This design was run with modified .lib files in place of the original ASAP7 PDK's. Gate delays, capacitances and power were changed (see the excerpt below), so these are not the results of the original ASAP7. The PDK's .lef, .gds and wire RC files are unchanged.

## src/rtl/md_seg_scan_4digit_pkg.sv

```systemverilog
// Shared constants, buffer type and hex-to-segment decode for the 4-digit scanner.
package md_seg_pkg;

  localparam int NUM_DIG = 4;
  localparam int NUM_HEX = 16;

  // Segment patterns {g,f,e,d,c,b,a}, active-high, indexed by hex value 0..F.
  localparam logic [6:0] SEG_TABLE [NUM_HEX] = '{
    7'h3F, 7'h06, 7'h5B, 7'h4F, 7'h66, 7'h6D, 7'h7D, 7'h07,
    7'h7F, 7'h6F, 7'h77, 7'h7C, 7'h39, 7'h5E, 7'h79, 7'h71
  };

  // One display image: four hex digits plus their decimal points.
  typedef struct packed {
    logic [4*NUM_DIG-1:0] dig;
    logic [NUM_DIG-1:0]   dp;
  } disp_buf_t;

  function automatic logic [6:0] hex2seg(input logic [3:0] hex);
    return SEG_TABLE[hex];
  endfunction

endpackage

```

## src/rtl/md_seg_scan_4digit_hex2seg.sv

```systemverilog
// Combinational hex digit to active-high 7-segment pattern.
module md_hex2seg
  import md_seg_pkg::*;
(
  input  logic [3:0] hex_i,
  output logic [6:0] seg_o
);

  assign seg_o = hex2seg(hex_i);

endmodule

```

## src/rtl/md_seg_scan_4digit.sv

```systemverilog
// 4-digit multiplexed 7-segment scanner with frame-aligned double buffering.
module md_seg_scan_4digit
  import md_seg_pkg::*;
#(
  parameter int unsigned SCAN_DIV   = 50000,
  parameter int unsigned DEAD_CYC   = 2,
  parameter int unsigned ACTIVE_LOW = 1,
  parameter int unsigned BLANK_LZ   = 1
) (
  input  logic        clk,
  input  logic        rst,
  input  logic        din_valid,
  input  logic [15:0] din,
  input  logic [3:0]  dp_in,
  output logic [6:0]  seg,
  output logic        dp,
  output logic [3:0]  an,
  output logic        frame_done
);

  localparam int unsigned DIV_W = (SCAN_DIV > 1) ? $clog2(SCAN_DIV) : 1;
  localparam logic [DIV_W-1:0] DIV_LAST = DIV_W'(SCAN_DIV - 1);
  localparam logic [DIV_W-1:0] DEAD_LIM = DIV_W'(DEAD_CYC);
  localparam logic [NUM_DIG-1:0] AN_OFF  = (ACTIVE_LOW != 0) ? '1 : '0;
  localparam logic [6:0]         SEG_OFF = (ACTIVE_LOW != 0) ? '1 : '0;
  localparam logic               DP_OFF  = (ACTIVE_LOW != 0);

  logic [DIV_W-1:0]   div_cnt_q, div_cnt_d;
  logic [1:0]         idx_q, idx_d;
  disp_buf_t          pending_q, pending_d;
  disp_buf_t          committed_q, committed_d;
  logic               frame_done_q, frame_done_d;
  logic [NUM_DIG-1:0] an_q, an_d;
  logic [6:0]         seg_q, seg_d;
  logic               dp_q, dp_d;

  logic               slot_end;
  logic               frame_wrap;
  logic [3:0]         cur_dig;
  logic [6:0]         cur_seg;
  logic [NUM_DIG-1:0] blank;

  assign cur_dig = committed_q.dig[{idx_q, 2'b00} +: 4];

  md_hex2seg u_hex2seg (
    .hex_i (cur_dig),
    .seg_o (cur_seg)
  );

  // Leading-zero mask: digit k blanks when it and every higher digit are zero.
  always_comb begin
    logic lz;
    blank = '0;
    lz    = 1'b1;
    for (int k = NUM_DIG - 1; k >= 1; k--) begin
      lz       = lz & (committed_q.dig[4*k +: 4] == 4'h0);
      blank[k] = lz & (BLANK_LZ != 0);
    end
  end

  // Scan divider, buffer commit at the 3->0 wrap, and next output image.
  always_comb begin
    logic [NUM_DIG-1:0] an_on;
    logic [6:0]         seg_on;

    slot_end   = (div_cnt_q == DIV_LAST);
    frame_wrap = slot_end && (idx_q == 2'd3);

    div_cnt_d = slot_end ? '0 : div_cnt_q + DIV_W'(1);
    idx_d     = slot_end ? idx_q + 2'd1 : idx_q;

    // Routing commit through pending_d gives the same-cycle bypass for free.
    pending_d = pending_q;
    if (din_valid) begin
      pending_d.dig = din;
      pending_d.dp  = dp_in;
    end
    committed_d  = frame_wrap ? pending_d : committed_q;
    frame_done_d = frame_wrap;

    an_on  = (div_cnt_q < DEAD_LIM) ? '0 : (NUM_DIG'(1) << idx_q);
    seg_on = blank[idx_q] ? 7'h00 : cur_seg;

    an_d  = (ACTIVE_LOW != 0) ? ~an_on  : an_on;
    seg_d = (ACTIVE_LOW != 0) ? ~seg_on : seg_on;
    dp_d  = (ACTIVE_LOW != 0) ? ~committed_q.dp[idx_q] : committed_q.dp[idx_q];
  end

  // State and output registers with synchronous reset.
  always_ff @(posedge clk) begin
    if (rst) begin
      div_cnt_q    <= '0;
      idx_q        <= '0;
      pending_q    <= '0;
      committed_q  <= '0;
      frame_done_q <= 1'b0;
      an_q         <= AN_OFF;
      seg_q        <= SEG_OFF;
      dp_q         <= DP_OFF;
    end else begin
      div_cnt_q    <= div_cnt_d;
      idx_q        <= idx_d;
      pending_q    <= pending_d;
      committed_q  <= committed_d;
      frame_done_q <= frame_done_d;
      an_q         <= an_d;
      seg_q        <= seg_d;
      dp_q         <= dp_d;
    end
  end

  assign an         = an_q;
  assign seg        = seg_q;
  assign dp         = dp_q;
  assign frame_done = frame_done_q;

endmodule

```

## config.mk

```make
export PLATFORM = asap7
export DESIGN_NAME = md_seg_scan_4digit
export DESIGN_NICKNAME = d
export VERILOG_FILES = /design/src/rtl/md_seg_scan_4digit_pkg.sv /design/src/rtl/md_seg_scan_4digit_hex2seg.sv /design/src/rtl/md_seg_scan_4digit.sv
export SDC_FILE = /design/constraint.sdc
export NUM_CORES = 1
export LEC_CHECK = 0
export BUFFER_PORTS_ARGS = -buffer_cell BUFx4_ASAP7_75t_R
export CAP_MARGIN = 20
export CORE_ASPECT_RATIO = 1.1
export CORE_MARGIN = 1
export CORE_UTILIZATION = 45
export CORNER = TC
export CTS_CLUSTER_SIZE = 30
export DETAILED_ROUTE_END_ITERATION = 8
export MAX_ROUTING_LAYER = M5
export PLACE_DENSITY = 0.8
export SYNTH_ARGS = -nofsm -noshare
export SYNTH_HDL_FRONTEND = slang
export SYNTH_SLANG_ARGS = --single-unit
export TC_NLDM_LIB_FILES = /design/modified/asap7sc7p5t_AO_RVT_TT_nldm_211120.lib /design/modified/asap7sc7p5t_INVBUF_RVT_TT_nldm_220122.lib /design/modified/asap7sc7p5t_OA_RVT_TT_nldm_211120.lib /design/modified/asap7sc7p5t_SIMPLE_RVT_TT_nldm_211120.lib /design/modified/asap7sc7p5t_SEQ_RVT_TT_nldm_220123.lib
export TNS_END_PERCENT = 50
```

## constraint.sdc

```tcl
# times in ps, capacitances in fF
create_clock -name clk -period 220 [get_ports clk]
set_input_delay 44 -clock clk [delete_from_list [all_inputs] [get_ports clk]]
set_output_delay 44 -clock clk [all_outputs]
set_load 3 [all_outputs]
```

## asap7_excerpts/config.mk

```make
# From asap7/config.mk (excerpt)
# The design's config.mk overrides what is set with ?=.
export DONT_USE_CELLS          = *x1p*_ASAP7* *xp*_ASAP7*
export DONT_USE_CELLS          += SDF* ICG*
export IO_PLACER_H             ?= M4
export IO_PLACER_V             ?= M5
export MIN_ROUTING_LAYER       ?= M2
export MIN_CLK_ROUTING_LAYER   ?= M4
export MAX_ROUTING_LAYER       ?= M7
```

## asap7_excerpts/tech.lef

```lef
# From asap7/lef/asap7_tech_1x_201209.lef (excerpt)
LAYER M2
  TYPE ROUTING ;
  DIRECTION HORIZONTAL ;
  WIDTH 0.018 ;
  PITCH 0.045 0.036 ;
END M2
LAYER M3
  TYPE ROUTING ;
  DIRECTION VERTICAL ;
  PITCH 0.036 ;
  WIDTH 0.018 ;
END M3
LAYER M4
  TYPE ROUTING ;
  DIRECTION HORIZONTAL ;
  PITCH 0.048 ;
  WIDTH 0.024 ;
END M4
LAYER M5
  TYPE ROUTING ;
  DIRECTION VERTICAL ;
  PITCH 0.048 ;
  WIDTH 0.024 ;
END M5
LAYER M6
  TYPE ROUTING ;
  DIRECTION HORIZONTAL ;
  PITCH 0.064 ;
  WIDTH 0.032 ;
END M6
LAYER M7
  TYPE ROUTING ;
  DIRECTION VERTICAL ;
  PITCH 0.064 ;
  WIDTH 0.032 ;
  TYPE ROUTING ;
  DIRECTION VERTICAL ;
END M7
# From asap7/lef/asap7sc7p5t_28_R_1x_220121a.lef (excerpt)
SITE asap7sc7p5t
  CLASS CORE ;
  SIZE 0.054 BY 0.270 ;
END asap7sc7p5t
```

## asap7_excerpts/setRC.tcl

```tcl
# From asap7/setRC.tcl (excerpt)
# Resistance in kohm and capacitance in fF, per um of wire. Final timing uses extracted values instead.
set_layer_rc -layer M2 -resistance 4.62311E-02 -capacitance 1.84542E-01
set_layer_rc -layer M3 -resistance 3.63251E-02 -capacitance 1.53955E-01
set_layer_rc -layer M4 -resistance 2.03083E-02 -capacitance 1.89434E-01
set_layer_rc -layer M5 -resistance 1.93005E-02 -capacitance 1.71593E-01
set_layer_rc -layer M6 -resistance 1.18619E-02 -capacitance 1.76146E-01
set_layer_rc -layer M7 -resistance 1.25311E-02 -capacitance 1.47030E-01
set_wire_rc -signal -resistance 3.23151E-02 -capacitance 1.73323E-01
set_wire_rc -clock -resistance 5.13971E-02 -capacitance 1.44549E-01
```

## asap7_excerpts/modified/cells.lib

```liberty
/* Modified .lib (not the original ASAP7 values) */
/* Excerpt of the modified library that the flow read. It holds, for a selection of cell families,
   the type with the most total area after synthesis of run 1. It also covers part of the worst
   setup path after synthesis of run 1. Some of that path's arcs have their delay table, with only
   the index points near the path's slews and loads. Where several tables fit an arc's edges, the
   slowest sets its delay; tables that set no delay on this path are left out. The other tables are
   samples, cut to their first index points. Units and nominal conditions, the same in each file,
   are given once. Other cells, attributes and tables are omitted. */
/* /design/modified/asap7sc7p5t_AO_RVT_TT_nldm_211120.lib (modified) */
library (asap7sc7p5t_AO_RVT_TT_nldm_211120) {
  delay_model : table_lookup;
  capacitive_load_unit (1,ff);
  leakage_power_unit : "1pW";
  time_unit : "1ps";
  voltage_unit : "1V";
  nom_voltage : 0.7;
  lu_table_template (delay_template_7x7_x1) {
    variable_1 : input_net_transition;
    variable_2 : total_output_net_capacitance;
  }
  power_lut_template (power_template_7x7_x1) {
    variable_1 : input_transition_time;
    variable_2 : total_output_net_capacitance;
  }
  cell (AOI22x1_ASAP7_75t_R) {
    area : 0.1458;
    leakage_power () {
      value : 201.03;
    }
    pin (Y) {
      direction : output;
      function : "(!A1 * !B1) + (!A1 * !B2) + (!A2 * !B1) + (!A2 * !B2)";
      timing () {
        related_pin : "A1";
        timing_sense : negative_unate;
        timing_type : combinational;
        cell_rise (delay_template_7x7_x1) {
          index_1 ("5, 10, 20");
          index_2 ("0.72, 1.44, 2.88");
          values ( \
            "11.6737, 14.4985, 20.0582", \
            "13.1978, 15.9539, 21.5284", \
            "16.4322, 19.208, 24.8147" \
          );
        }
      }
      internal_power () {
        related_pin : "B2";
        when : "(!A1 * !A2 * B1)";
        rise_power (power_template_7x7_x1) {
          index_1 ("5, 10");
          index_2 ("0.72, 1.44");
          values ( \
            "0.487638, 0.492239", \
            "0.478255, 0.483949" \
          );
        }
      }
    }
    pin (A1) {
      direction : input;
      capacitance : 1.03911;
    }
    pin (A2) {
      direction : input;
      capacitance : 1.16931;
    }
    pin (B1) {
      direction : input;
      capacitance : 0.948131;
    }
    pin (B2) {
      direction : input;
      capacitance : 1.08771;
    }
  }
}
/* /design/modified/asap7sc7p5t_INVBUF_RVT_TT_nldm_220122.lib (modified) */
library (asap7sc7p5t_INVBUF_RVT_TT_nldm_211120) {
  lu_table_template (delay_template_7x7_x1) {
    variable_1 : input_net_transition;
    variable_2 : total_output_net_capacitance;
  }
  cell (BUFx2_ASAP7_75t_R) {
    area : 0.0729;
    leakage_power () {
      value : 98.2267;
    }
    pin (Y) {
      direction : output;
      function : "A";
      timing () {
        related_pin : "A";
        timing_sense : positive_unate;
        timing_type : combinational;
        cell_rise (delay_template_7x7_x1) {
          index_1 ("5, 10, 20");
          index_2 ("1.44, 2.88, 5.76");
          values ( \
            "16.4535, 19.6749, 25.4798", \
            "18.1807, 21.3344, 27.2457", \
            "21.3194, 24.4944, 30.2737" \
          );
        }
      }
    }
    pin (A) {
      direction : input;
      capacitance : 0.550307;
    }
  }
  cell (INVx1_ASAP7_75t_R) {
    area : 0.04374;
    leakage_power () {
      value : 46.0429;
    }
    pin (Y) {
      direction : output;
      function : "!A";
      timing () {
        related_pin : "A";
        timing_sense : negative_unate;
        timing_type : combinational;
        cell_rise (delay_template_7x7_x1) {
          index_1 ("5, 10, 20");
          index_2 ("0.72, 1.44");
          values ( \
            "6.69994, 9.54601", \
            "8.43838, 11.2674", \
            "11.2454, 14.8105" \
          );
        }
      }
    }
    pin (A) {
      direction : input;
      capacitance : 0.539337;
    }
  }
}
/* /design/modified/asap7sc7p5t_OA_RVT_TT_nldm_211120.lib (modified) */
library (asap7sc7p5t_OA_RVT_TT_nldm_211120) {
  lu_table_template (delay_template_7x7_x1) {
    variable_1 : input_net_transition;
    variable_2 : total_output_net_capacitance;
  }
  cell (OA211x2_ASAP7_75t_R) {
    area : 0.11664;
    leakage_power () {
      value : 109.328;
    }
    pin (Y) {
      direction : output;
      function : "(A1 * B * C) + (A2 * B * C)";
      timing () {
        related_pin : "A1";
        timing_sense : positive_unate;
        timing_type : combinational;
        cell_rise (delay_template_7x7_x1) {
          index_1 ("5, 10, 20");
          index_2 ("1.44, 2.88");
          values ( \
            "28.6541, 33.2143", \
            "30.1888, 34.7547", \
            "33.56, 38.1094" \
          );
        }
      }
    }
    pin (A1) {
      direction : input;
      capacitance : 0.605234;
    }
    pin (A2) {
      direction : input;
      capacitance : 0.640966;
    }
    pin (B) {
      direction : input;
      capacitance : 0.488327;
    }
    pin (C) {
      direction : input;
      capacitance : 0.501523;
    }
  }
}
/* /design/modified/asap7sc7p5t_SIMPLE_RVT_TT_nldm_211120.lib (modified) */
library (asap7sc7p5t_SIMPLE_RVT_TT_nldm_211120) {
  lu_table_template (delay_template_7x7_x1) {
    variable_1 : input_net_transition;
    variable_2 : total_output_net_capacitance;
  }
  power_lut_template (power_template_7x7_x1) {
    variable_1 : input_transition_time;
    variable_2 : total_output_net_capacitance;
  }
  cell (AND2x4_ASAP7_75t_R) {
    area : 0.1458;
    pin (Y) {
      direction : output;
      function : "(A * B)";
      timing () {
        related_pin : "B";
        timing_sense : positive_unate;
        timing_type : combinational;
        cell_rise (delay_template_7x7_x1) {
          index_1 ("5, 10");
          index_2 ("2.88, 5.76");
          values ( \
            "12.8862, 15.3651", \
            "13.9234, 16.3938" \
          );
        }
      }
    }
    pin (A) {
      direction : input;
      capacitance : 1.06373;
    }
    pin (B) {
      direction : input;
      capacitance : 1.02587;
    }
  }
  cell (AND3x1_ASAP7_75t_R) {
    area : 0.08748;
    leakage_power () {
      value : 86.6536;
    }
    pin (Y) {
      direction : output;
      function : "(A * B * C)";
    }
    pin (A) {
      direction : input;
      capacitance : 0.613345;
    }
    pin (B) {
      direction : input;
      capacitance : 0.575136;
    }
    pin (C) {
      direction : input;
      capacitance : 0.574382;
    }
  }
  cell (MAJx2_ASAP7_75t_R) {
    area : 0.13122;
    leakage_power () {
      value : 257.6;
    }
    pin (Y) {
      direction : output;
      function : "(A * B) + (A * C) + (B * C)";
      timing () {
        related_pin : "A";
        timing_sense : positive_unate;
        timing_type : combinational;
        cell_rise (delay_template_7x7_x1) {
          index_1 ("5, 10");
          index_2 ("1.44, 2.88, 5.76");
          values ( \
            "13.9562, 16.4326, 20.6375", \
            "14.9062, 17.3777, 21.5824" \
          );
        }
      }
    }
    pin (A) {
      direction : input;
      capacitance : 0.615547;
    }
    pin (B) {
      direction : input;
      capacitance : 1.16154;
    }
    pin (C) {
      direction : input;
      capacitance : 0.98778;
    }
  }
  cell (NAND2x1_ASAP7_75t_R) {
    area : 0.08748;
    leakage_power () {
      value : 73.9008;
    }
    pin (Y) {
      direction : output;
      function : "(!A) + (!B)";
      timing () {
        related_pin : "A";
        timing_sense : negative_unate;
        timing_type : combinational;
        cell_rise (delay_template_7x7_x1) {
          index_1 ("5, 10, 20");
          index_2 ("0.72, 1.44");
          values ( \
            "5.91495, 7.60454", \
            "6.89272, 8.63778", \
            "8.9779, 10.6901" \
          );
        }
      }
      internal_power () {
        related_pin : "B";
        rise_power (power_template_7x7_x1) {
          index_1 ("5, 10, 20");
          index_2 ("0.72, 1.44, 2.88");
          values ( \
            "0.22104, 0.229833, 0.236955", \
            "0.212344, 0.219233, 0.227202", \
            "0.203742, 0.208984, 0.216924" \
          );
        }
      }
    }
    pin (A) {
      direction : input;
      capacitance : 0.831754;
    }
    pin (B) {
      direction : input;
      capacitance : 0.831878;
    }
  }
  cell (NOR2x1_ASAP7_75t_R) {
    area : 0.08748;
    leakage_power () {
      value : 82.8834;
    }
    pin (Y) {
      direction : output;
      function : "(!A * !B)";
      timing () {
        related_pin : "A";
        timing_sense : negative_unate;
        timing_type : combinational;
        cell_rise (delay_template_7x7_x1) {
          index_1 ("5, 10, 20");
          index_2 ("0.72, 1.44, 2.88");
          values ( \
            "8.16661, 10.6354, 15.4988", \
            "9.48967, 11.9779, 16.8667", \
            "11.5903, 14.3591, 19.2741" \
          );
        }
      }
    }
    pin (A) {
      direction : input;
      capacitance : 0.911238;
    }
    pin (B) {
      direction : input;
      capacitance : 0.925634;
    }
  }
  cell (OR2x2_ASAP7_75t_R) {
    area : 0.08748;
    leakage_power () {
      value : 114.141;
    }
    pin (Y) {
      direction : output;
      function : "(A) + (B)";
    }
    pin (A) {
      direction : input;
      capacitance : 0.456045;
    }
    pin (B) {
      direction : input;
      capacitance : 0.468688;
    }
  }
  cell (OR5x1_ASAP7_75t_R) {
    area : 0.11664;
    pin (Y) {
      direction : output;
      function : "(A) + (B) + (C) + (D) + (E)";
      timing () {
        related_pin : "D";
        timing_sense : positive_unate;
        timing_type : combinational;
        cell_fall (delay_template_7x7_x1) {
          index_1 ("20, 40, 80");
          index_2 ("1.44, 2.88");
          values ( \
            "42.4218, 48.3177", \
            "45.3074, 51.186", \
            "49.8241, 55.839" \
          );
        }
      }
    }
    pin (A) {
      direction : input;
      capacitance : 0.464995;
    }
    pin (B) {
      direction : input;
      capacitance : 0.4227;
    }
    pin (C) {
      direction : input;
      capacitance : 0.421205;
    }
    pin (D) {
      direction : input;
      capacitance : 0.421772;
    }
    pin (E) {
      direction : input;
      capacitance : 0.45535;
    }
  }
  cell (OR5x2_ASAP7_75t_R) {
    area : 0.13122;
    pin (Y) {
      direction : output;
      function : "(A) + (B) + (C) + (D) + (E)";
      timing () {
        related_pin : "C";
        timing_sense : positive_unate;
        timing_type : combinational;
        cell_fall (delay_template_7x7_x1) {
          index_1 ("10, 20, 40");
          index_2 ("1.44, 2.88, 5.76");
          values ( \
            "44.0637, 48.2806, 54.856", \
            "45.7322, 49.9394, 56.5259", \
            "48.8227, 53.0356, 59.6238" \
          );
        }
      }
    }
    pin (A) {
      direction : input;
      capacitance : 0.465395;
    }
    pin (B) {
      direction : input;
      capacitance : 0.42253;
    }
    pin (C) {
      direction : input;
      capacitance : 0.420871;
    }
    pin (D) {
      direction : input;
      capacitance : 0.422237;
    }
    pin (E) {
      direction : input;
      capacitance : 0.455574;
    }
  }
  cell (XOR2x2_ASAP7_75t_R) {
    area : 0.16038;
    leakage_power () {
      value : 191.436;
    }
    pin (Y) {
      direction : output;
      function : "(A * !B) + (!A * B)";
      timing () {
        related_pin : "B";
        timing_sense : negative_unate;
        timing_type : combinational;
        when : "A";
        cell_rise (delay_template_7x7_x1) {
          index_1 ("5, 10, 20");
          index_2 ("1.44, 2.88");
          values ( \
            "24.4009, 27.2436", \
            "25.7062, 28.5491", \
            "28.3046, 31.1471" \
          );
        }
      }
    }
    pin (A) {
      direction : input;
      capacitance : 0.801128;
    }
    pin (B) {
      direction : input;
      capacitance : 0.845667;
    }
  }
}
/* /design/modified/asap7sc7p5t_SEQ_RVT_TT_nldm_220123.lib (modified) */
library (asap7sc7p5t_SEQ_RVT_TT_nldm_220123) {
  lu_table_template (delay_template_7x7) {
    variable_1 : input_net_transition;
    variable_2 : total_output_net_capacitance;
  }
  power_lut_template (passive_power_template_7x1) {
    variable_1 : input_transition_time;
  }
  cell (DFFHQNx1_ASAP7_75t_R) {
    area : 0.2916;
    leakage_power () {
      value : 195.276;
    }
    pin (QN) {
      direction : output;
      function : "IQN";
      timing () {
        related_pin : "CLK";
        timing_sense : non_unate;
        timing_type : rising_edge;
        cell_fall (delay_template_7x7) {
          index_1 ("5, 10, 20");
          index_2 ("1.44, 2.88, 5.76");
          values ( \
            "34.4278, 40.0825, 48.5324", \
            "35.6092, 41.2645, 49.7147", \
            "37.8348, 43.4889, 51.9412" \
          );
        }
      }
    }
    pin (CLK) {
      direction : input;
      capacitance : 0.488978;
      internal_power () {
        when : "(!D * !QN)";
        fall_power (passive_power_template_7x1) {
          index_1 ("5, 10");
          values ( \
            "0.464808, 0.462028" \
          );
        }
      }
    }
    pin (D) {
      direction : input;
      capacitance : 0.575587;
    }
    ff (IQN,IQNN) {
      clocked_on : "CLK";
      next_state : "!D";
    }
  }
}
```

The following results are with the modified .lib, not the original.
The excerpt's cells in the synthesized netlist of run 1
- cells by type (library cell ; count ; total area (um^2)):
    DFFHQNx1 ; 71 ; 20.704
    NAND2x1 ; 40 ; 3.499
    AOI22x1 ; 21 ; 3.062
    OR2x2 ; 27 ; 2.362
    INVx1 ; 41 ; 1.793
    AND3x1 ; 14 ; 1.225
    BUFx2 ; 12 ; 0.875
    OA211x2 ; 7 ; 0.816
    NOR2x1 ; 6 ; 0.525
    XOR2x2 ; 3 ; 0.481
    OR5x1 ; 3 ; 0.350
    AND2x4 ; 1 ; 0.146
    MAJx2 ; 1 ; 0.131
    OR5x2 ; 1 ; 0.131
    other types (20) ; 96 ; 10.673
    total ; 344 ; 46.773

Slew, load and delay along the worst setup path after synthesis of run 1
No wires, ideal clock.
- kind: reg-to-reg
- launch clock arrival: 0.0 ps
- arcs (library cell ; arc ; edges ; input slew (ps) ; output load (fF) ; arc delay (ps)):
    DFFHQNx1 ; CLK->QN ; rise->fall ; 0.0 ; 3.44 ; 40.5
    OR5x2 ; C->Y ; fall->fall ; 26.2 ; 3.29 ; 51.8
    OR5x1 ; D->Y ; fall->fall ; 22.0 ; 2.81 ; 48.3
    OR5x1 ; E->Y ; fall->fall ; 25.2 ; 1.40 ; 43.4
    XOR2x2 ; B->Y ; fall->rise ; 17.3 ; 1.02 ; 26.8
    AND2x4 ; B->Y ; rise->rise ; 8.2 ; 0.58 ; 11.6
- arrival: 222.4 ps
- data required time: 212.5 ps
- setup slack: -9.9 ps

The following results are with the modified .lib, not the original.
==> flow_summary.yaml, run 1 <==
worst_hold_path:
  hold_path_end: "frame_done"
  holdCritPathClass: "in2reg"
  hold_path_depth: 2
  hold_start: "rst"
synthesis:
  synthArstFlopShare_pct: 0
  ys_seq_area_share_pct: 44.3
  synth_cell_types: 34
  synth_flop_cell: "DFFHQNx1"
  synth_nets: 367
  syn_inst: 344
  syn_avg_cell_area_sq_um: 0.136
  ys_warn_count: 1
  syn_area_sq_um: 46.8
  synth-seq-cells: 71
  synth_area_leaders: "DFFHQNx1 (44%), NAND2x1 (7.5%), AOI22x1 (6.5%)"
  synthDominantCellAreaShare_pct: 44.3
  yosysTopAreaCell: "DFFHQNx1"
floorplanning:
  num_rows: 39
  dieArea_sq_um: 149
  fp.dieW_um: 11.7
  core_sq_um: 102
  io-pin-count: 36
  dieHeight_um: 12.7
  start_util_pct: 46.0
critical_path:
  r2r-end: "div_cnt_q[13]"
  rr_startpoint: "div_cnt_q[3]"
  crit_arrival_ps: 272
  critPathKind: "reg2reg"
  critPathCaptureType: "register"
  cp_max_fo: 4
  ff2ff_path_depth: 5
  regToRegSetupSlack_ps: -0.2
  cp.required_ps: 272
  cp-start-kind: "register"
sta:
  final-hold-violation-count: 0
  skew_ps: 6.15
  max-slew-margin-rel_pct: 71.9
  rsz0062_at_grt: "yes"
  drv_slew: 0
  setup_violations: 1
  finalCritPeriodShare_pct: 100
  holdWs_ps: 12.8
  tightest_slew_ps: 89.8
  tns_ps: -0.229
  max_freq_ghz: 4.54
  setup_slack_ps: -0.229
  period_minus_slack_ps: 220
layout:
  fin_nets: 415
  layout_common_cells: "DFFHQNx1 (71), INVx1 (40), NAND2x1 (40)"
  drive_above_1_share_pct: 35.0
  n_fill_cell: 516
  stdcell_area_sq_um: 54.9
  syn_to_final_growth_pct: 17.3
  final_common_cell: "DFFHQNx1"
  antenna_cells: 0
global_routing:
  grt_pass1_wl_um: 1240
  grt_usage_pct: 8.19
  grt_overflow_total: 0
  grt_pass1_vias: 2862
  grt_max_degree: 41
drt:
  drc: 0
  wirelength_um: 714
  drt_iter0_markers: 62
  antenna_left: 0
  drtPass1Iterations: 4
  vias: 2869
  avgViaCountPerCell: 6.04
  wl_per_cell_um: 1.50
clock_tree:
  cts_sinks: 71
  h-tree-depth: 3
  cts.path.max_buffers: 2
  clk_latency_ps: 63
  cts_buffers: 9
  root_buffer: "BUFx2"
  tritoncts: "built"
  cts.clk_slew.worst_paths_ps: 36
pwr:
  p_per_area_mw_per_mm2: 11000
  leakage_uw: 0.0455
  ir_drop_mv: 3.27
placement:
  hpwl_um: 536
  placed_area_sq_um: 52.9
  port_buffers: 35
  place.gp.congestion: 0.587
status:
  run_status: "complete, but fails checks"
  violations: "negative setup slack"
flow_run:
  cap_viol_max_count: 0
## area by class of cell
cell class	instances	area, sq um	share of cell area (%)
timing repair buffer	55	5.55	10.1
sequential	71	20.7	37.7
multi-input combinational	213	22.8	41.5
clock buffer	12	1.33	2.42
clock inverter	4	0.350	0.638
inverter	42	1.87	3.40
tap	78	2.27	4.15
## cell families after synthesis
group,synth area share (%)
adders and majority gates,0.281
xor gates and xnor gates,1.71
buffers and inverters,7.20
and+or+nand+nor,26.2
DFF,44.3
AOI/OAI and AO/OA,20.3
## through the flow
stage,cells,total power (uW),setup WS [ps],utilization [%]
final,475,603,-0.229,53.9
after global placement,457,385,8.05,52.0
after global routing,475,623,-5.46,53.9
after CTS,474,607,0.0343,53.7
after floorplan,344,370,-4.96,-
after detailed placement,457,386,4.71,52.0
## metal layers
layer / GRT usage, % / vias up / wire length (um) / share of wire (%)
M1: - / 1265 / - / -
M3: 12.4 / 87 / 346 / 48
M6: - / 0 / 0 / 0
M5: 2.07 / 0 / 18 / 2.5
M4: 2.42 / 23 / 42 / 5.9
M7: - / - / 0 / 0
M2: 13.9 / 1494 / 306 / 43
## synthesized netlist by cell type (all sizes together), types with 6 or more instances
library cell and count:
AND3 16, AO21 26, INV 42, NAND2 40, AND4 9, OR2 27, DFFHQN 71, AO211 7
BUF 18, OR3 12, AOI22 21, AND2 13, NOR2 6, OA211 7
## what timing repair did
action / 4_1_cts / 5_1_grt
gates cloned: 0 / 1
endpoints found under the setup margin: 3 / 4
gates resized for setup: 1 / 2
hold buffers: 0 / 0
setup buffers: 1 / 0
pin swaps: 4 / 4
## worst max-delay path, stage by stage (launching register included)
cell and delay (ps):
DFFHQNx1 45, OR5x2 46, OR5x1 46, OR3x1 33
XOR2x2 26, AND2x2 12
## flip-flops by register name, summed over array words and instances (netlist names)
| name | cells |
|---|---|
| committed_q | 20 |
| pending_q | 20 |
| div_cnt_q | 16 |
| seg | 7 |
| an | 4 |
| idx_q | 2 |
| dp | 1 |
| frame_done | 1 |
## worst max-delay path by stage
stage	startpoint	endpoint	cells after the start
2_1_floorplan	div_cnt_q[2]	div_cnt_q[15]	5
5_1_grt	div_cnt_q[3]	div_cnt_q[13]	5
6_report	div_cnt_q[3]	div_cnt_q[13]	5
4_1_cts	idx_q[0]	seg[2]	6
3_3_place_gp	div_cnt_q[3]	div_cnt_q[15]	5
3_5_place_dp	idx_q[0]	seg[6]	5
## power breakdown
group | switching [uW] | internal (uW) | total (uW)
Combinational | 27.7 | 27.8 | 55.5
Sequential | 3.03 | 314 | 317
Clock | 141 | 90.3 | 231
Power figures use the tool's default switching activity.
==> inputs of run 2 (changes only) <==
--- a/config.mk
+++ b/config.mk
@@ -7,7 +7,7 @@
 export LEC_CHECK = 0
 export BUFFER_PORTS_ARGS = -buffer_cell BUFx4_ASAP7_75t_R
 export CAP_MARGIN = 20
-export CORE_ASPECT_RATIO = 1.1
+export CORE_ASPECT_RATIO = 0.5
 export CORE_MARGIN = 1
 export CORE_UTILIZATION = 45
 export CORNER = TC
The following results are with the modified .lib, not the original.
==> run 2 against run 1 <==
The run now ends clean. Register-to-register slack gained 3 ps. Worst hold slack gained 15 ps. Clock-buffer cell count shrank 2. Die area grew 1.6%. Critical path type unchanged.
==> flow_summary.yaml, run 2 (synthesis gave the netlist of run 1 again) <==
clock_tree:
  root_buffer: "BUFx4"
  h-tree-depth: 3
  cts_buffers: 9
  cts-hold-fix-buffers: 0
  cts_sinks: 71
  cts.clk_slew.worst_paths_ps: 22
  cts.path.max_buffers: 2
  tritoncts: "built"
  clk_latency_ps: 59
global_routing:
  grt_overflow_total: 0
  grt_pass1_vias: 2934
  grt_pass1_wl_um: 1200
  grt_max_degree: 41
  grt_usage_pct: 7.79
critical_path:
  crit_path_frequent_cell: "OR5x1"
  regToRegSetupSlack_ps: 2
  cp_top_family: "simple AND/OR/NAND/NOR gates"
  cp-start-kind: "register"
  cp_max_fo: 4
  cp.required_ps: 271
  cp_slowest_stage_delay_ps: 48
  critPathKind: "reg2reg"
  crit_chain: "OR5x2, OR5x1, OR5x1, XOR2x2, AND2x4"
  critPathCaptureType: "register"
  crit_arrival_ps: 268
  rr_startpoint: "div_cnt_q[3]"
  ff2ff_path_depth: 5
  cp_slowest_cell: "OR5x2"
  cp.buffers_inverters: 0
  r2r-end: "div_cnt_q[15]"
sta:
  max_freq_ghz: 4.60
  final-hold-violation-count: 0
  skew_ps: 3.65
  tightest_slew_ps: 94.0
  drv_slew: 0
  rsz0062_at_grt: "yes"
  setup_violations: 0
  max-slew-margin-rel_pct: 70.6
  setup_slack_ps: 2.41
  period_minus_slack_ps: 218
  finalCritPeriodShare_pct: 98.9
  holdWs_ps: 27.6
floorplanning:
  num_rows: 26
  fp.dieW_um: 16.4
  dieHeight_um: 9.21
  start_util_pct: 46.4
  io-pin-count: 36
  core_sq_um: 101
  dieArea_sq_um: 151
pwr:
  ir_drop_mv: 3.05
  p_sw_share_pct: 27.9
  pwr-share-seq_pct: 55.0
  p_int_uw: 416
  pwr-share-comb_pct: 9.6
  leakage_uw: 0.0447
  p_switching_uw: 161
  clockPowerShare_pct: 35.3
  p_per_area_mw_per_mm2: 10800
layout:
  final_common_cell: "DFFHQNx1"
  stdcell_area_sq_um: 53.6
  drive_above_1_share_pct: 34.5
  fin_nets: 413
  final_util_pct: 53.1
  layout_common_cells: "DFFHQNx1 (70), BUFx4 (44), INVx1 (41)"
  antenna_cells: 0
  reg_top3: "committed_q (20), pending_q (20), div_cnt_q (16)"
  syn_to_final_growth_pct: 14.6
placement:
  place.gp.congestion: 0.658
  port_buffers: 35
  placed_area_sq_um: 52.0
  hpwl_um: 524
  pre_cts_slack_ps: -0.342
worst_hold_path:
  hold_path_depth: 4
  hold_path_end: "pending_q[7]"
  hold_start: "din[3]"
  holdCritPathClass: "in2reg"
drt:
  wl_per_cell_um: 1.56
  drc: 0
  avgViaCountPerCell: 6.70
  vias: 2989
  drt_iter0_markers: 113
  wirelength_um: 695
  antenna_left: 0
  drtPass1Iterations: 4
status:
  run_status: "finished clean"
flow_run:
  cap_viol_max_count: 0
[run 2: changes by cell type in the layout (fill, tap and decap cells not counted), sizes merged]
cell	delta
BUF	-4
INV	+1
[run 2: how the worst max path moves through the flow]
stage	cells past startpoint	startpoint	end
3_3_place_gp	6	div_cnt_q[2]	div_cnt_q[10]
2_1_floorplan	5	div_cnt_q[2]	div_cnt_q[15]
6_report	5	div_cnt_q[3]	div_cnt_q[15]
5_1_grt	5	div_cnt_q[3]	div_cnt_q[15]
4_1_cts	6	idx_q[0]	seg[2]
3_5_place_dp	6	div_cnt_q[2]	div_cnt_q[10]
[run 2: timing repair]
action | 4_1_cts | 5_1_grt
cloned | 0 | 0
setup endpoints to repair | 3 | 2
pin swaps | 0 | 1
setup buffers | 1 | 1
resized for setup | 1 | 1
[run 2: routing by layer]
layer / vias to the layer above / wire [um] / global-route usage [%]
M3: 126 / 333 / 11.8
M4: 36 / 53 / 2.84
M2: 1567 / 275 / 12.2
M7: - / 0 / -
M6: 0 / 0 / -
M1: 1260 / - / -
M5: 0 / 31 / 2.55
[run 2: through the flow]
step,TNS (ps),power [uW],std cells
2_1_floorplan,-9.57,370,344
3_3_place_gp,0,385,429
3_5_place_dp,-0.342,386,429
4_1_cts,0,582,445
5_1_grt,-0.320,596,446
6_report,0,578,446
[run 2: worst reg2reg max path: stages (launching register included)]
cell and delay (ps):
DFFHQNx1 43, OR5x2 48, OR5x1 44, OR5x1 36, XOR2x2 27, AND2x4 12
[run 2: final cells by class]
class,count,area [sq um]
Fill cell,505,47.3
Tap cell,52,1.52
Clock inverter,5,0.365
Clock buffer,10,1.04
Inverter,42,1.87
Multi-Input combinational cell,213,22.7
Timing Repair Buffer,53,5.38
Sequential cell,71,20.7
[run 2: power by group through the flow]
stage	clock [uW]	combinational, uW	sequential, uW
global route	219	58.8	318
finish	204	55.6	318
floorplan	0	38.7	331
CTS	208	56.1	318
global placement	0	54.9	330
detailed placement	0	55.3	331
==> inputs of run 3 (changes only) <==
--- a/config.mk
+++ b/config.mk
@@ -15,6 +15,7 @@
 export DETAILED_ROUTE_END_ITERATION = 8
 export MAX_ROUTING_LAYER = M5
 export PLACE_DENSITY = 0.8
+export SLEW_MARGIN = 10
 export SYNTH_ARGS = -nofsm -noshare
 export SYNTH_HDL_FRONTEND = slang
 export SYNTH_SLANG_ARGS = --single-unit
==> constraint.sdc (replaced) <==
# times in ps, capacitances in fF
create_clock -name clk -period 180 [get_ports clk]
set_input_delay 36 -clock clk [delete_from_list [all_inputs] [get_ports clk]]
set_output_delay 36 -clock clk [all_outputs]
set_load 3 [all_outputs]
The following results are with the modified .lib, not the original.
==> run 3 against run 2 <==
The run now ends with negative setup slack unresolved. Critical path depth did not move. Combinational power rose by 32%. Clock power is 41% higher. Cell count grew 11%. Sequential share of layout area decreased by 3.7 points. Global-route usage up 0.60 points. Critical endpoint unchanged.
==> flow_summary.yaml, run 3 (synthesis gave the netlist of run 1 again) <==
critical_path:
  cp_max_fo: 3
  cp-start-kind: "register"
  crit_end: "div_cnt_q[15]"
  setup.worst_path.start: "div_cnt_q[2]"
  ff2ff_path_depth: 5
  rr_startpoint: "div_cnt_q[2]"
  regToRegSetupSlack_ps: -35
  critPathKind: "reg2reg"
  critPathCaptureType: "register"
  crit_arrival_ps: 267
  r2r-end: "div_cnt_q[15]"
  cp.required_ps: 232
drt:
  wl_per_cell_um: 1.53
  drc: 0
  antenna_left: 0
  drt_iter0_markers: 109
  wirelength_um: 754
  vias: 3173
  avgViaCountPerCell: 6.42
  drtPass1Iterations: 4
layout:
  final_util_pct: 58.7
  n_fill_cell: 481
  fin_nets: 461
  antenna_cells: 0
  syn_to_final_growth_pct: 26.6
  stdcell_area_sq_um: 59.2
  layout_common_cells: "DFFHQNx1 (71), BUFx3 (52), BUFx4 (44)"
  drive_above_1_share_pct: 42.8
  final_common_cell: "DFFHQNx1"
  reg_top3: "committed_q (20), pending_q (20), div_cnt_q (16)"
  multi_input_area_sq_um: 23.2
  regArea_sq_um: 20.7
placement:
  placed_area_sq_um: 55.6
  port_buffers: 35
  hpwl_um: 553
  place.gp.congestion: 0.613
global_routing:
  grt_max_degree: 41
  grt_pass1_vias: 3098
  grt_usage_pct: 8.39
  grt_pass1_wl_um: 1300
  grt_overflow_total: 0
pwr:
  p_per_area_mw_per_mm2: 12700
  ir_drop_mv: 3.95
  leakage_uw: 0.0540
floorplanning:
  num_rows: 26
  dieHeight_um: 9.21
  core_sq_um: 101
  fp.dieW_um: 16.4
  start_util_pct: 46.4
  dieArea_sq_um: 151
  io-pin-count: 36
status:
  violations: "negative setup slack"
  run_status: "complete, but fails checks"
sta:
  finalCritPeriodShare_pct: 120
  rsz0062_at_grt: "yes"
  tightest_slew_ps: 81.9
  holdWs_ps: 16.5
  final-hold-violation-count: 0
  period_minus_slack_ps: 215
  drv_slew: 0
  skew_ps: 4.10
  max-slew-margin-rel_pct: 74.4
  max_freq_ghz: 4.64
  setup_slack_ps: -35.3
  tns_ps: -1130
  setup_violations: 44
worst_hold_path:
  holdCritPathClass: "in2reg"
  hold_path_depth: 2
flow_run:
  cap_viol_max_count: 0
clock_tree:
  tritoncts: "built"
  cts_sinks: 71
  cts.clk_slew.worst_paths_ps: 22
  cts-hold-fix-buffers: 0
  cts.path.max_buffers: 2
  cts_buffers: 9
  clk_latency_ps: 60
  root_buffer: "BUFx4"
  h-tree-depth: 3
[run 3: changes by cell type in the layout (fill, tap and decap cells not counted), moves of 3 or more]
cell and change:
AND2x2 -3, NOR2x1 -3, NOR2x2 +3, AND2x4 +3
BUFx6f +10, BUFx3 +38
[run 3: layout make-up]
cell class                      instances  share of cell area [%]
Clock buffer                           10                    2.29
Clock inverter                          5                   0.542
Inverter                               42                    3.20
Multi-Input combinational cell        213                    39.3
Sequential cell                        71                    35.0
Tap cell                               52                    2.56
Timing Repair Buffer                  101                    17.2
[run 3: worst min path at each step]
| stage | from | to | slack, ps |
|---|---|---|---|
| 5_1_grt | rst | frame_done | 15 |
| 2_1_floorplan | committed_q[5] | committed_q[5] | 36 |
| 6_report | rst | frame_done | 17 |
| 3_3_place_gp | committed_q[3] | committed_q[3] | 37 |
| 4_1_cts | rst | frame_done | 13 |
| 3_5_place_dp | committed_q[1] | committed_q[1] | 37 |
[run 3: where the power goes]
part	internal (uW)	switching, uW	leakage, uW	total [uW]
sequential	385	3.57	0.0133	388
clock	125	163	0.00157	288
combinational	37.8	35.5	0.0391	73.3
[run 3: timing repair]
action,in CTS,in global routing
pin swaps,24,7
setup endpoints to repair,44,44
gates cloned,3,0
setup buffers,4,5
gates resized for setup,19,8
[run 3: stage by stage]
stage               worst slack [ps]  total power, uW  cells
finish                         -35.3              749    494
global route                   -38.0              771    494
CTS                            -33.3              753    489
detailed placement             -31.3              474    467
global placement               -29.7              473    467
floorplan                      -45.0              452    344
[run 3: critical path, stage by stage, from the launching register on]
cell,delay (ps)
DFFHQNx1,41
OR5x2,47
OR5x1,44
OR5x1,36
XOR2x2,27
AND2x4,12
[run 3: per-layer routing]
metal	routed length (um)	track usage, %	part of all wire, %
M2	304	14.1	40
M3	372	12.5	49
M4	44	2.50	5.8
M5	32	2.44	4.2
M6	0	-	0
M7	0	-	0
